<file path="src/rtl/r_egress_pkg.sv">
// ---------------------------------------------------------------------------
// r_egress_pkg
// Shared types and constants for the egress arbiter.
//   state_t             : arbiter FSM states (IDLE, ARB, XFER, FLUSH)
//   NUM_PORTS           : number of output FIFOs served (4)
//   PTR_W               : width of a port index / round-robin pointer (2)
//   DEF_TIMEOUT_CYCLES  : default stall timeout in XFER cycles (30)
//   CNT_W               : stall counter width, covers timeouts up to 255
//   next_port()         : port index + 1, wrapping 3 -> 0
// ---------------------------------------------------------------------------
package r_egress_pkg;

    localparam int NUM_PORTS          = 4;
    localparam int PTR_W              = 2;
    localparam int DEF_TIMEOUT_CYCLES = 30;
    localparam int CNT_W              = 8;

    typedef enum logic [1:0] {
        ST_IDLE  = 2'd0,
        ST_ARB   = 2'd1,
        ST_XFER  = 2'd2,
        ST_FLUSH = 2'd3
    } state_t;

    // The index width equals log2(NUM_PORTS), so plain overflow gives mod-4.
    function automatic logic [PTR_W-1:0] next_port(input logic [PTR_W-1:0] p);
        return p + PTR_W'(1);
    endfunction

endpackage

</file>
<file path="src/rtl/r_rr_pick.sv">
// ---------------------------------------------------------------------------
// r_rr_pick
// Combinational rotating-priority picker: returns the first requesting port
// found scanning ptr, ptr+1, ... (mod NUM_PORTS).
//   req     [3:0] : per-port request (FIFO non-empty)
//   ptr     [1:0] : port with highest priority this cycle
//   gnt_id  [1:0] : selected port (0 when nothing requests)
//   gnt_vld       : at least one port requests
// ---------------------------------------------------------------------------
module r_rr_pick
    import r_egress_pkg::*;
(
    input  logic [NUM_PORTS-1:0] req,
    input  logic [PTR_W-1:0]     ptr,
    output logic [PTR_W-1:0]     gnt_id,
    output logic                 gnt_vld
);

    logic [PTR_W-1:0] w_idx;

    always_comb begin
        // NOTE: every output of a combinational block gets a default before
        // any conditional assignment; a path that leaves one unassigned
        // infers a latch.
        gnt_id  = '0;
        gnt_vld = 1'b0;
        w_idx   = '0;
        // Walk from the farthest offset back to ptr so the nearest requester
        // is the last one written and therefore wins.
        for (int k = NUM_PORTS - 1; k >= 0; k--) begin
            w_idx = ptr + PTR_W'(k);
            if (req[w_idx]) begin
                gnt_id  = w_idx;
                gnt_vld = 1'b1;
            end
        end
    end

endmodule

</file>
<file path="src/rtl/r_egress_arb.sv">
// ---------------------------------------------------------------------------
// r_egress_arb
// Round-robin arbiter draining four output FIFOs onto one shared egress
// channel, one whole packet per grant.
//   clk                : clock, all state on posedge
//   resetn             : synchronous active-low reset
//   fifo_empty   [3:0] : FIFO i holds no data
//   fifo_last    [3:0] : FIFO i head byte is the packet's last byte
//   egress_ready       : egress channel accepts a byte this cycle
//   read_enb     [3:0] : read strobe to the granted FIFO (at most one bit)
//   egress_valid       : a byte moves this cycle (|read_enb)
//   grant_id     [1:0] : granted FIFO, steers the egress mux
//   busy               : arbiter in ARB, XFER or FLUSH
//   soft_reset   [3:0] : one-cycle flush pulse to a FIFO that stalled out
// Build option: define R_EGRESS_TIMEOUT_EN to include the stall counter and
// the FLUSH path; without it XFER waits indefinitely for the last byte and
// soft_reset stays 0.
// ---------------------------------------------------------------------------
module r_egress_arb
    import r_egress_pkg::*;
#(
    parameter int TIMEOUT_CYCLES = DEF_TIMEOUT_CYCLES
) (
    input  logic                 clk,
    input  logic                 resetn,
    input  logic [NUM_PORTS-1:0] fifo_empty,
    input  logic [NUM_PORTS-1:0] fifo_last,
    input  logic                 egress_ready,
    output logic [NUM_PORTS-1:0] read_enb,
    output logic                 egress_valid,
    output logic [PTR_W-1:0]     grant_id,
    output logic                 busy,
    output logic [NUM_PORTS-1:0] soft_reset
);

    if (TIMEOUT_CYCLES < 2 || TIMEOUT_CYCLES > 255) begin : g_bad_timeout
        $error("r_egress_arb: TIMEOUT_CYCLES must be in 2..255");
    end

    state_t               r_state;
    logic [PTR_W-1:0]     r_rr_ptr;
    logic [PTR_W-1:0]     r_grant_id;
    logic                 r_busy;
    logic [NUM_PORTS-1:0] r_soft_reset;

    logic [NUM_PORTS-1:0] w_req;
    logic [PTR_W-1:0]     w_pick_id;
    logic                 w_pick_vld;
    logic                 w_read;
    logic                 w_last_read;
    logic                 w_timeout;

    assign w_req = ~fifo_empty;

    r_rr_pick u_rr_pick (
        .req     (w_req),
        .ptr     (r_rr_ptr),
        .gnt_id  (w_pick_id),
        .gnt_vld (w_pick_vld)
    );

    // Reads are combinational so a byte moves in the same cycle ready is seen.
    assign w_read      = (r_state == ST_XFER) && egress_ready && !fifo_empty[r_grant_id];
    assign w_last_read = w_read && fifo_last[r_grant_id];

    always_comb begin
        read_enb             = '0;
        read_enb[r_grant_id] = w_read;
    end

    assign egress_valid = w_read;
    assign grant_id     = r_grant_id;
    assign busy         = r_busy;
    assign soft_reset   = r_soft_reset;

`ifdef R_EGRESS_TIMEOUT_EN
    logic [CNT_W-1:0] r_stall_cnt;

    // Counter sits at 0 outside XFER, so entering XFER starts from zero.
    assign w_timeout = (r_state == ST_XFER) && !w_read &&
                       (r_stall_cnt == CNT_W'(TIMEOUT_CYCLES - 1));

    always_ff @(posedge clk) begin
        if (!resetn) begin
            r_stall_cnt <= '0;
        end else if (r_state != ST_XFER || w_read) begin
            r_stall_cnt <= '0;
        end else begin
            r_stall_cnt <= r_stall_cnt + CNT_W'(1);
        end
    end
`else
    assign w_timeout = 1'b0;
`endif

    always_ff @(posedge clk) begin
        // NOTE: sequential state uses non-blocking assignments so every
        // register samples pre-edge values regardless of statement order.
        if (!resetn) begin
            r_state      <= ST_IDLE;
            r_rr_ptr     <= '0;
            r_grant_id   <= '0;
            r_busy       <= 1'b0;
            r_soft_reset <= '0;
        end else begin
            r_soft_reset <= '0;
            unique case (r_state)
                ST_IDLE: begin
                    if (|w_req) begin
                        r_state <= ST_ARB;
                        r_busy  <= 1'b1;
                    end
                end
                ST_ARB: begin
                    if (w_pick_vld) begin
                        r_state    <= ST_XFER;
                        r_grant_id <= w_pick_id;
                    end else begin
                        r_state <= ST_IDLE;
                        r_busy  <= 1'b0;
                    end
                end
                ST_XFER: begin
                    // A last-byte read takes precedence over the timeout.
                    if (w_last_read) begin
                        r_state    <= ST_IDLE;
                        r_busy     <= 1'b0;
                        r_grant_id <= '0;
                        r_rr_ptr   <= next_port(r_grant_id);
                    end else if (w_timeout) begin
                        r_state      <= ST_FLUSH;
                        r_soft_reset <= NUM_PORTS'(1) << r_grant_id;
                    end
                end
                ST_FLUSH: begin
                    r_state    <= ST_IDLE;
                    r_busy     <= 1'b0;
                    r_grant_id <= '0;
                    r_rr_ptr   <= next_port(r_grant_id);
                end
                default: begin
                    r_state <= ST_IDLE;
                    r_busy  <= 1'b0;
                end
            endcase
        end
    end

endmodule
</file>
<file path="config.mk">
export PLATFORM = asap7
export DESIGN_NAME = r_egress_arb
export DESIGN_NICKNAME = d
export VERILOG_FILES = /design/src/rtl/r_egress_pkg.sv /design/src/rtl/r_rr_pick.sv /design/src/rtl/r_egress_arb.sv
export SDC_FILE = /design/constraint.sdc
export NUM_CORES = 1
export LEC_CHECK = 0
export BUFFER_PORTS_ARGS = -buffer_cell BUFx2_ASAP7_75t_R
export CAP_MARGIN = 20
export CELL_PAD_IN_SITES_DETAIL_PLACEMENT = 0
export CELL_PAD_IN_SITES_GLOBAL_PLACEMENT = 2
export CORE_ASPECT_RATIO = 1.2
export CORE_MARGIN = 0.5
export CORE_UTILIZATION = 29
export CORNER = TC
export DETAILED_ROUTE_END_ITERATION = 8
export GPL_TIMING_DRIVEN = 0
export PLACE_DENSITY = 0.76
export SLEW_MARGIN = 10
export SYNTH_ARGS = -nofsm -noshare
export SYNTH_HDL_FRONTEND = slang
export SYNTH_SLANG_ARGS = --single-unit
</file>
<file path="constraint.sdc">
# times in ps, capacitances in fF
create_clock -name clk -period 290 [get_ports clk]
set_clock_uncertainty 10 [all_clocks]
set_input_delay 0 -clock clk [delete_from_list [all_inputs] [get_ports clk]]
set_output_delay 0 -clock clk [all_outputs]
set_load 5 [all_outputs]
</file>
==> summary.txt, run 1 <==
Run status
  – Run status: finished clean

Yosys
  – Cell accounting for the most synthesized area: DFFHQNx1_ASAP7_75t_R
  – Area of the mapped netlist: 9.098 um2
  – XOR/XNOR Fraction of Synth Area: 1.763%
  – Async S/R FF share, synth: 0%
  – Count of warnings emitted by yosys: 1
  – Combinational family with the most area after synthesis: compound AO/OA/AOI/OAI gates
  – Complex-gate fraction of the synthesized area: just under 30%
  – Top cells by area, synth: DFFHQNx1_ASAP7_75t_R, OA211x2_ASAP7_75t_R, NAND2x1_ASAP7_75t_R, INVx1_ASAP7_75t_R, AND3x1_ASAP7_75t_R
  – Number of distinct library cells after synthesis: 25
  – Most common flop cell mapped by yosys: DFFHQNx1_ASAP7_75t_R
  – Top-area cell type share of the netlist area: 22.44%
  – Number of cells produced by synthesis: 84
  – Post-synthesis share of cell area spent on full adders, half adders and majority gates: 0%
  – Synthesis-stage register bit count: 7
  – Post-synthesis simple-gate area fraction: about 28%
  – Mean Syn Cell Area: ~0.11 um2
  – Register area share after synthesis: roughly 22%

Floorplanning
  – Die height: slightly above 7 um
  – Starting utilization of the core area: 30.50%
  – Overall die width: ~6.1 um
  – I/O pin count: 23
  – Core Footprint: around 30 um2
  – Number of standard-cell rows in the floorplan: 22
  – Area enclosed by the die boundary: approximately 44 um2

Timing
  – Slew Viols, Final: 0
  – Time the final worst path needs with I/O delays and setup: between 200 and 300 ps
  – Final-report setup violation count: 0
  – Worst max-slew margin expressed relative to the limit: 83.96%
  – Max Clock Freq: 3558 MHz
  – Tightest Pin Transition: just over 50 ps
  – Unrepaired setup endpoints after global routing: no
  – Setup TNS: 0 ps
  – Period Utilization, post-route: between 90% and 100%
  – Final-report hold violation count: 0

Worst setup path
  – Setup CP Type: reg2reg
  – Sort of element at the end of the critical path: register
  – Reg-to-reg critical path startpoint: grant_id[1]$_SDFFE_PN0P_
  – Critical path data arrival time: around 300 ps
  – Chain of cells forming the critical path: BUFx12f > INVx8 > OA211x2 > OA21x2 > BUFx6f > AO21x2 > AO21x1 > OA211x2
  – Destination of the critical timing path: r_rr_ptr[0]$_SDFFE_PN0P_
  – Maximum cell stage delay along the critical path: between 60 and 70 ps
  – Worst path top cell family by delay: compound AO/OA/AOI/OAI gates
  – Critical path peak fanout: 7
  – Worst r2r dst: r_rr_ptr[0]$_SDFFE_PN0P_
  – Flop2flop setup slack: just under 9 ps
  – Slowest cell on crit path: DFFHQNx1_ASAP7_75t_R
  – Data required time at the worst endpoint: 312 ps
  – Crit. path cell count: 8
  – Kind of start point of the critical path: register
  – Launching instance or port of the critical path: grant_id[1]$_SDFFE_PN0P_
  – Count of buffer and inverter cells on the critical path: 3
  – Worst-case reg-to-reg path depth: 8
  – Worst path most repeated cell: OA211x2_ASAP7_75t_R

Place
  – Placed Cells: between 100 and 150
  – Final weighted congestion in routability-driven placement: between 0.4 and 0.5
  – Hpwl dp: about 140 um
  – Buffers on Ports: 17

Global routing
  – Total congestion overflow after global routing: 0
  – Gr usage total: 5.549%
  – First-pass GRT wire length: roughly 290 um
  – Largest net degree at the start of global routing: 11
  – Vias in the first global route: approximately 760

Job
  – Maximum Capacitance Violations: 0

Routing
  – Avg Vias per Cell: 4.961
  – Number of violations reported at the end of detailed-routing iteration 0: 14
  – Overall routed net length: 180 um
  – WL per Instance: about 1.2 um
  – Routed M2 length: approximately 70 um
  – Detail Route Antenna Nets: 0
  – Routed length on M3: ~88 um
  – Total number of vias: approximately 770
  – M4 wire length: ~10 um
  – Count of TritonRoute iterations in the first routing pass: 3
  – Drc violations: 0

Final layout
  – Number of antenna repair diodes: 0
  – Layout fillers: 192
  – Area taken by multi-input logic gates: between 5 and 6 um2
  – Layout Nets: approximately 120
  – Growth of design area from synthesis to finish: 36.22%
  – Final instance count without filler cells: 155
  – Share of cells above drive strength 1: around 46%
  – Area used by sequential logic in the layout: 2.041 um2

Clocking
  – Total clock buffers created by CTS: 3
  – Buffer type at the clock tree root: BUFx2_ASAP7_75t_R
  – CTS clock-pin slew for the worst setup and hold paths: ~19 ps
  – CTS tree: done
  – Max Buffers Root-to-Sink: 2
  – Number of H-tree levels: 1
  – Insertion delay to the later sink of the worst-skew pair: slightly below 40 ps
  – Clock net sink count: 7

Pwr
  – Leakage power summed over all cells: about 11 nW
  – PnR Total Power: ~0.11 mW
  – Worst IR drop on VDD: 0.003158 V
  – Power density cells: ~9200 mW/mm2

Hold path
  – Tightest Hold Check Type: in2reg
cell families (layout without fill, tap and decap cells):
kind of cell,Yosys count,in the layout
AND/OR/NAND/NOR,28,28
buffers and inverters,24,48
AO/OA/AOI/OAI,23,23
flip-flops,7,7
other,1,4
XOR/XNOR,1,1
state kept, by name, indices dropped and copies added (netlist names):
| name | flops |
|---|---|
| grant_id | 2 |
| r_state | 2 |
| busy | 1 |
| r_rr_ptr | 2 |
cells in the mapped netlist (2+ instances only):
master / instances
OA21x2_ASAP7_75t_R: 3
OR3x1_ASAP7_75t_R: 4
AO21x1_ASAP7_75t_R: 4
INVx1_ASAP7_75t_R: 14
AND3x1_ASAP7_75t_R: 5
AO22x1_ASAP7_75t_R: 2
NAND2x1_ASAP7_75t_R: 10
OA211x2_ASAP7_75t_R: 8
NOR2x1_ASAP7_75t_R: 2
DFFHQNx1_ASAP7_75t_R: 7
AND2x2_ASAP7_75t_R: 4
AO32x1_ASAP7_75t_R: 3
BUFx2_ASAP7_75t_R: 6
report_power, final:
part           internal [mW]  switching, mW  leakage (nW)
Sequential            0.0338        0.00393          1.57
Clock                 0.0249         0.0120         0.512
Combinational         0.0187         0.0204          9.20
Total                 0.0774         0.0364          11.3
worst min path at each step:
stage                        from                  endpoint  slack [ps]  depth (start not counted)
finish              fifo_empty[3]  grant_id[1]$_SDFFE_PN0P_          11                          5
global route        fifo_empty[3]  grant_id[1]$_SDFFE_PN0P_          13                          5
CTS                        resetn   r_state[1]$_SDFFE_PN0P_         0.3                          3
detailed placement         resetn   r_state[0]$_SDFFE_PN0P_          23                          2
global placement           resetn   r_state[0]$_SDFFE_PN0P_          23                          2
floorplan                  resetn   r_state[0]$_SDFFE_PN0P_          19                          2
metal layers:
layer,up-vias,track usage (%),part of all wire [%]
M5,0,3.094,6.1
M1,332,-,-
M6,0,0,0
M4,19,1.624,5.6
M3,32,10.86,49
M2,386,11.59,39
M7,-,0,0
tightest hold or removal path, stage by stage:
cell,delay (ps)
BUFx2_ASAP7_75t_R,17
INVx1_ASAP7_75t_R,14
OAI21x1_ASAP7_75t_R,15
AOI221x1_ASAP7_75t_R,10
AO21x1_ASAP7_75t_R,18
stage by stage:
step,setup WS (ps),hold slack (ps),cell area (um2),util (%)
after global placement,12.44,23.00,11.75,39.39
after floorplan,16.04,18.56,9.229,-
after detailed placement,12.19,23.18,11.75,39.39
after CTS,9.609,0.2991,12.32,41.30
after global routing,1.403,13.33,12.39,41.54
final,8.921,10.79,12.39,41.54
what timing repair did:
item	in CTS	in global routing
hold buffers	2	1
endpoints found under the hold margin	4	1
setup buffers	0	0
gates resized for setup	0	0
cells in the final DEF, fill, tap and decap left out:
cell type	instances
TIELOx1_ASAP7_75t_R	4
BUFx12f_ASAP7_75t_R	1
NOR2x1_ASAP7_75t_R	2
OR5x1_ASAP7_75t_R	1
OA211x2_ASAP7_75t_R	8
AND2x2_ASAP7_75t_R	4
BUFx6f_ASAP7_75t_R	1
INVx8_ASAP7_75t_R	1
NAND3x1_ASAP7_75t_R	1
DFFHQNx1_ASAP7_75t_R	7
AOI221x1_ASAP7_75t_R	1
INVx2_ASAP7_75t_R	1
BUFx2_ASAP7_75t_R	29
BUFx10_ASAP7_75t_R	1
AO22x1_ASAP7_75t_R	2
AND4x1_ASAP7_75t_R	1
OR3x1_ASAP7_75t_R	4
XOR2x2_ASAP7_75t_R	1
OA21x2_ASAP7_75t_R	3
OAI21x1_ASAP7_75t_R	1
AND3x1_ASAP7_75t_R	5
NAND2x1_ASAP7_75t_R	10
AO32x1_ASAP7_75t_R	3
AO21x1_ASAP7_75t_R	4
INVx1_ASAP7_75t_R	14
AO21x2_ASAP7_75t_R	1
layout make-up:
| cell class | count | area share (%) |
|---|---|---|
| Timing Repair Buffer | 20 | 11.76 |
| Tie cell | 4 | 1.412 |
| Buffer | 8 | 6.824 |
| Tap cell | 44 | 10.35 |
| Sequential cell | 7 | 16.47 |
| Clock buffer | 4 | 3.412 |
| Inverter | 16 | 6.588 |
| Multi-Input combinational cell | 52 | 43.18 |
Note: power is estimated with default switching activity, not from simulation.
==> inputs of run 2 (changes only) <==
--- a/config.mk
+++ b/config.mk
@@ -5,15 +5,15 @@
 export SDC_FILE = /design/constraint.sdc
 export NUM_CORES = 1
 export LEC_CHECK = 0
-export BUFFER_PORTS_ARGS = -buffer_cell BUFx2_ASAP7_75t_R
 export CAP_MARGIN = 20
 export CELL_PAD_IN_SITES_DETAIL_PLACEMENT = 0
 export CELL_PAD_IN_SITES_GLOBAL_PLACEMENT = 2
 export CORE_ASPECT_RATIO = 1.2
 export CORE_MARGIN = 0.5
-export CORE_UTILIZATION = 29
+export CORE_UTILIZATION = 35
 export CORNER = TC
 export DETAILED_ROUTE_END_ITERATION = 8
+export DONT_BUFFER_PORTS = 1
 export GPL_TIMING_DRIVEN = 0
 export PLACE_DENSITY = 0.76
 export SLEW_MARGIN = 10
==> summary.txt, run 2 (synthesis gave the netlist of run 1 again) <==
Worst setup path
  – Critical path data arrival time: around 300 ps
  – Critical path peak fanout: 6
  – Sort of element at the end of the critical path: register
  – Setup CP Type: reg2reg
  – Kind of start point of the critical path: register
  – Data required time at the worst endpoint: 312 ps

Routing
  – Detail Route Antenna Nets: 0
  – WL per Instance: ~1.3 um
  – Count of TritonRoute iterations in the first routing pass: 2
  – Total number of vias: around 750
  – Drc violations: 0
  – Avg Vias per Cell: roughly 5.4
  – Number of violations reported at the end of detailed-routing iteration 0: 17
  – Overall routed net length: around 180 um

Place
  – Place WS: between 6 and 7 ps
  – Placed standard-cell area: a little over 10 um2
  – Buffers on Ports: 0
  – Final weighted congestion in routability-driven placement: around 0.48
  – Hpwl dp: 137.2 um

Global routing
  – Total congestion overflow after global routing: 0
  – Vias in the first global route: 721
  – Largest net degree at the start of global routing: 11
  – First-pass GRT wire length: 294 um
  – Gr usage total: between 6 and 7%

Floorplanning
  – Core Footprint: 24.79 um2
  – Number of standard-cell rows in the floorplan: 20
  – I/O pin count: 23
  – Area enclosed by the die boundary: between 30 and 40 um2
  – Starting utilization of the core area: approximately 37%
  – Die height: between 6 and 7 um
  – Overall die width: ~5.7 um

Final layout
  – Layout Nets: about 110
  – Layout fillers: roughly 160
  – Leading cell types in the layout, fill and taps excluded: BUFx2_ASAP7_75t_R, INVx1_ASAP7_75t_R, NAND2x1_ASAP7_75t_R, OA211x2_ASAP7_75t_R, DFFHQNx1_ASAP7_75t_R
  – Share of cells above drive strength 1: 39.39%
  – Number of antenna repair diodes: 0
  – Growth of design area from synthesis to finish: 23.88%
  – Design Area, Final: between 10 and 15 um2
  – Leading cell type in the layout, fill and taps excluded: BUFx2_ASAP7_75t_R

Clocking
  – Clock net sink count: 7
  – Total clock buffers created by CTS: 3
  – Insertion delay to the later sink of the worst-skew pair: between 30 and 40 ps
  – Buffer type at the clock tree root: BUFx2_ASAP7_75t_R
  – Number of H-tree levels: 1
  – Max Buffers Root-to-Sink: 2
  – CTS clock-pin slew for the worst setup and hold paths: between 15 and 20 ps
  – CTS tree: done

Timing
  – Tightest Pin Transition: approximately 69 ps
  – Time the final worst path needs with I/O delays and setup: 281.6 ps
  – Final-report setup violation count: 0
  – Max Clock Freq: approximately 3600 MHz
  – Slew Viols, Final: 0
  – Period Utilization, post-route: 97.10%
  – Least setup slack across all paths after layout: about 8.4 ps
  – Final-report hold violation count: 0
  – Unrepaired setup endpoints after global routing: no
  – Setup TNS: 0 ps
  – Worst max-slew margin expressed relative to the limit: between 70% and 80%

Hold path
  – Tightest Hold Check Type: in2reg

Run status
  – Run status: finished clean

Pwr
  – Power density cells: around 8700 mW/mm2
  – Worst IR drop on VDD: between 0.002 and 0.003 V
  – Leakage power summed over all cells: ~10 nW

Job
  – Maximum Capacitance Violations: 0
[run 2: cell count changes in the layout (fill, tap and decap cells not counted)]
cell	delta
BUFx2_ASAP7_75t_R	-13
BUFx3_ASAP7_75t_R	+2
BUFx12f_ASAP7_75t_R	-1
BUFx10_ASAP7_75t_R	-1
BUFx12_ASAP7_75t_R	+1
[run 2: what timing repair did]
item | CTS | global route
setup buffers | 0 | 2
gates resized for setup | 0 | 1
hold buffers | 6 | 0
endpoints found under the hold margin | 5 | 0
setup endpoints to repair | 0 | 2
[run 2: final cells by class]
class | count | area (um2) | share of cell area (%)
Buffer | 8 | 0.8165 | 7.245
Clock buffer | 4 | 0.2916 | 2.587
Inverter | 16 | 0.8165 | 7.245
Multi-Input combinational cell | 52 | 5.351 | 47.48
Sequential cell | 7 | 2.041 | 18.11
Tap cell | 40 | 1.166 | 10.35
Tie cell | 4 | 0.1750 | 1.552
Timing Repair Buffer | 8 | 0.6124 | 5.433
[run 2: worst max-delay path: stages, from the launching register on]
cell,delay [ps]
DFFHQNx1_ASAP7_75t_R,54
BUFx12_ASAP7_75t_R,28
INVx8_ASAP7_75t_R,9
OA211x2_ASAP7_75t_R,37
OA21x2_ASAP7_75t_R,26
BUFx6f_ASAP7_75t_R,22
AO21x2_ASAP7_75t_R,32
AO21x1_ASAP7_75t_R,22
OA211x2_ASAP7_75t_R,34
[run 2: per-layer routing]
layer | GRT usage (%) | vias to the layer above | wire [um]
M7 | 0 | - | 0
M6 | 0 | 0 | 0
M5 | 3.448 | 0 | 10
M4 | 2.366 | 21 | 15
M3 | 12.91 | 44 | 89
M2 | 14.29 | 373 | 66
M1 | - | 308 | -
[run 2: stage by stage]
step	power (mW)	utilization, %	instances	hold slack, ps
final	0.09824	45.47	139	3.635
after global routing	0.1017	45.47	139	4.991
after CTS	0.09841	44.88	137	3.247
after detailed placement	0.07238	41.94	127	23.33
after global placement	0.07217	41.94	127	23.10
after floorplan	0.06955	-	87	18.56
[run 2: path summary, 6_finish.rpt]
| kind | startpoint | end | slack [ps] | cells after the start |
|---|---|---|---|---|
| hold / removal | resetn | r_state[1]$_SDFFE_PN0P_ | 4 | 3 |
| setup reg to reg | grant_id[1]$_SDFFE_PN0P_ | r_rr_ptr[0]$_SDFFE_PN0P_ | 8 | 8 |
| setup / recovery | grant_id[1]$_SDFFE_PN0P_ | r_rr_ptr[0]$_SDFFE_PN0P_ | 8 | 8 |
| hold reg to reg | busy$_SDFFE_PN0P_ | busy$_SDFFE_PN0P_ | 64 | 2 |
[run 2: power by group]
group	internal [mW]	total [mW]	switching, mW
logic	0.0172	0.0360	0.0188
registers	0.0339	0.0377	0.00385
clock network	0.0139	0.0245	0.0106
==> inputs of run 3 (changes only) <==
==> constraint.sdc (replaced) <==
# times in ps, capacitances in fF
create_clock -name clk -period 290 [get_ports clk]
set_clock_uncertainty 10 [all_clocks]
set_input_delay 0 -clock clk [delete_from_list [all_inputs] [get_ports clk]]
set_output_delay 0 -clock clk [all_outputs]
set_load 10 [all_outputs]
==> summary.txt, run 3 (synthesis gave the netlist of run 1 again) <==
Place
  – Final weighted congestion in routability-driven placement: between 0.4 and 0.5
  – Hpwl dp: ~140 um
  – Place WS: -2.216 ps
  – Buffers on Ports: 0
  – Placed standard-cell area: slightly above 10 um2

Floorplanning
  – Core Footprint: 24.79 um2
  – Overall die width: about 5.7 um
  – Area enclosed by the die boundary: 37.23 um2
  – Starting utilization of the core area: ~37%
  – Die height: approximately 6.6 um
  – Number of standard-cell rows in the floorplan: 20
  – I/O pin count: 23

Routing
  – Avg Vias per Cell: about 5.3
  – Total number of vias: between 700 and 800
  – Detail Route Antenna Nets: 0
  – Number of violations reported at the end of detailed-routing iteration 0: 6
  – Drc violations: 0
  – Routed length on M3: about 86 um
  – Count of TritonRoute iterations in the first routing pass: 3
  – Overall routed net length: roughly 180 um
  – M4 wire length: approximately 15 um
  – WL per Instance: 1.293 um
  – Routed M2 length: 68 um
  – DR top layer: M5

Final layout
  – Layout Nets: around 110
  – Leading cell type in the layout, fill and taps excluded: BUFx2_ASAP7_75t_R
  – Share of cells above drive strength 1: 43.00%
  – Growth of design area from synthesis to finish: 25.96%
  – Number of antenna repair diodes: 0
  – Design Area, Final: between 10 and 15 um2
  – Leading cell types in the layout, fill and taps excluded: BUFx2_ASAP7_75t_R, INVx1_ASAP7_75t_R, NAND2x1_ASAP7_75t_R, OA211x2_ASAP7_75t_R, DFFHQNx1_ASAP7_75t_R
  – Area used by sequential logic in the layout: around 2.0 um2
  – Layout Utilization: 46.24%
  – Area taken by multi-input logic gates: approximately 5.4 um2
  – Layout fillers: 150

Pwr
  – Internal Pwr Total: around 0.065 mW
  – Power density cells: approximately 9000 mW/mm2
  – Share of power burned in registers: between 30 and 40%
  – Switching power: roughly 0.038 mW
  – Leakage power summed over all cells: between 10 and 15 nW
  – Sw Share: between 30% and 40%
  – Worst IR drop on VDD: 0.002756 V
  – Clock power share: between 20% and 30%
  – Logic pwr share: approximately 40%

Hold path
  – Worst-case hold path end point: r_state[1]$_SDFFE_PN0P_
  – Cell count of the worst hold path: 3
  – Tightest Hold Check Type: in2reg
  – HP Start: resetn

Timing
  – Time the final worst path needs with I/O delays and setup: roughly 290 ps
  – Final-report setup violation count: 2
  – Period Utilization, post-route: 100.2%
  – Worst max-slew margin expressed relative to the limit: 64.24%
  – Unrepaired setup endpoints after global routing: yes
  – Final-report hold violation count: 0
  – Tightest Pin Transition: about 110 ps
  – Slew Viols, Final: 0
  – Max Clock Freq: 3441 MHz
  – Least setup slack across all paths after layout: -0.5932 ps

Run status
  – Failing checks: negative setup slack
  – Run status: complete, but fails checks

Clocking
  – Number of H-tree levels: 1
  – Total clock buffers created by CTS: 3
  – Clock net sink count: 7
  – CTS clock-pin slew for the worst setup and hold paths: roughly 15 ps
  – Insertion delay to the later sink of the worst-skew pair: around 37 ps
  – CTS tree: done
  – Max Buffers Root-to-Sink: 2
  – Buffer type at the clock tree root: BUFx2_ASAP7_75t_R

Worst setup path
  – Maximum cell stage delay along the critical path: 54 ps
  – Worst-case reg-to-reg path depth: 8
  – Sort of element at the end of the critical path: register
  – Count of buffer and inverter cells on the critical path: 3
  – Reg-to-reg critical path startpoint: grant_id[1]$_SDFFE_PN0P_
  – Worst path most repeated cell: OA211x2_ASAP7_75t_R
  – Data required time at the worst endpoint: 312 ps
  – Critical path peak fanout: 6
  – Critical path data arrival time: approximately 310 ps
  – Chain of cells forming the critical path: BUFx12 > INVx11 > OA211x2 > OA21x2 > BUFx6f > AO21x2 > AO21x1 > OA211x2
  – Worst r2r dst: r_rr_ptr[0]$_SDFFE_PN0P_
  – Setup CP Type: reg2reg
  – Worst path top cell family by delay: compound AO/OA/AOI/OAI gates
  – Kind of start point of the critical path: register
  – Flop2flop setup slack: -0.6 ps
  – Slowest cell on crit path: DFFHQNx1_ASAP7_75t_R

Job
  – Maximum Capacitance Violations: 0

Global routing
  – Largest net degree at the start of global routing: 11
  – Gr usage total: between 6 and 7%
  – Total congestion overflow after global routing: 0
  – Vias in the first global route: 736
  – First-pass GRT wire length: roughly 300 um
[run 3: cell count changes in the layout (fill, tap and decap cells not counted)]
cell	previous run	this run
INVx1_ASAP7_75t_R	14	13
AND3x1_ASAP7_75t_R	5	3
BUFx3_ASAP7_75t_R	2	3
INVx3_ASAP7_75t_R	0	1
AND3x2_ASAP7_75t_R	0	2
INVx11_ASAP7_75t_R	0	1
INVx8_ASAP7_75t_R	1	0
[run 3: worst min-delay path, delay by kind of cell]
kind / cells / cell delay [ps]
simple gates: 1 / 24
buf+inv: 2 / 40
[run 3: power groups by stage]
stage	Clock, mW	Sequential (mW)	Combinational, mW
final	0.0245	0.0377	0.0412
after global routing	0.0258	0.0379	0.0433
after CTS	0.0249	0.0377	0.0414
after detailed placement	0	0.0387	0.0385
after global placement	0	0.0387	0.0383
after floorplan	0	0.0383	0.0361
[run 3: how the worst max path moves through the flow]
stage | from | to | slack (ps) | cells after the start
after global routing | grant_id[1]$_SDFFE_PN0P_ | r_rr_ptr[0]$_SDFFE_PN0P_ | -7 | 8
after CTS | grant_id[1]$_SDFFE_PN0P_ | r_rr_ptr[1]$_SDFFE_PN0P_ | 0.04 | 8
final | grant_id[1]$_SDFFE_PN0P_ | r_rr_ptr[0]$_SDFFE_PN0P_ | -0.6 | 8
after floorplan | grant_id[1]$_SDFFE_PN0P_ | r_rr_ptr[0]$_SDFFE_PN0P_ | 7 | 8
after detailed placement | grant_id[1]$_SDFFE_PN0P_ | busy$_SDFFE_PN0P_ | -2 | 8
after global placement | grant_id[1]$_SDFFE_PN0P_ | busy$_SDFFE_PN0P_ | -3 | 8
[run 3: final cells by class]
| cell class | instances | area share [%] |
|---|---|---|
| Clock buffer | 4 | 2.545 |
| Sequential cell | 7 | 17.81 |
| Tap cell | 40 | 10.18 |
| Inverter | 16 | 7.761 |
| Multi-Input combinational cell | 52 | 46.95 |
| Buffer | 8 | 7.125 |
| Timing Repair Buffer | 9 | 6.107 |
| Tie cell | 4 | 1.527 |
[run 3: per-layer routing]
layer,vias to the layer above,track usage [%]
M1,310,-
M2,360,14.51
M3,43,13.00
M4,23,2.491
M5,0,3.448
M6,0,0
M7,-,0
[run 3: metrics by stage]
step	TNS, ps	total power [mW]	instances	hold WS, ps
finish	-1.133	0.1034	140	4.583
global route	-13.35	0.1070	140	4.991
floorplan	0	0.07438	87	18.56
detailed placement	-5.322	0.07721	127	23.33
CTS	0	0.1040	140	3.247
global placement	-5.225	0.07700	127	23.10
[run 3: repair_timing]
action | in CTS | in global routing
endpoints found under the setup margin | 5 | 6
hold buffers | 6 | 0
gates resized for setup | 3 | 3
setup buffers | 3 | 0
hold endpoints to repair | 5 | 0
pin swaps | 1 | 0
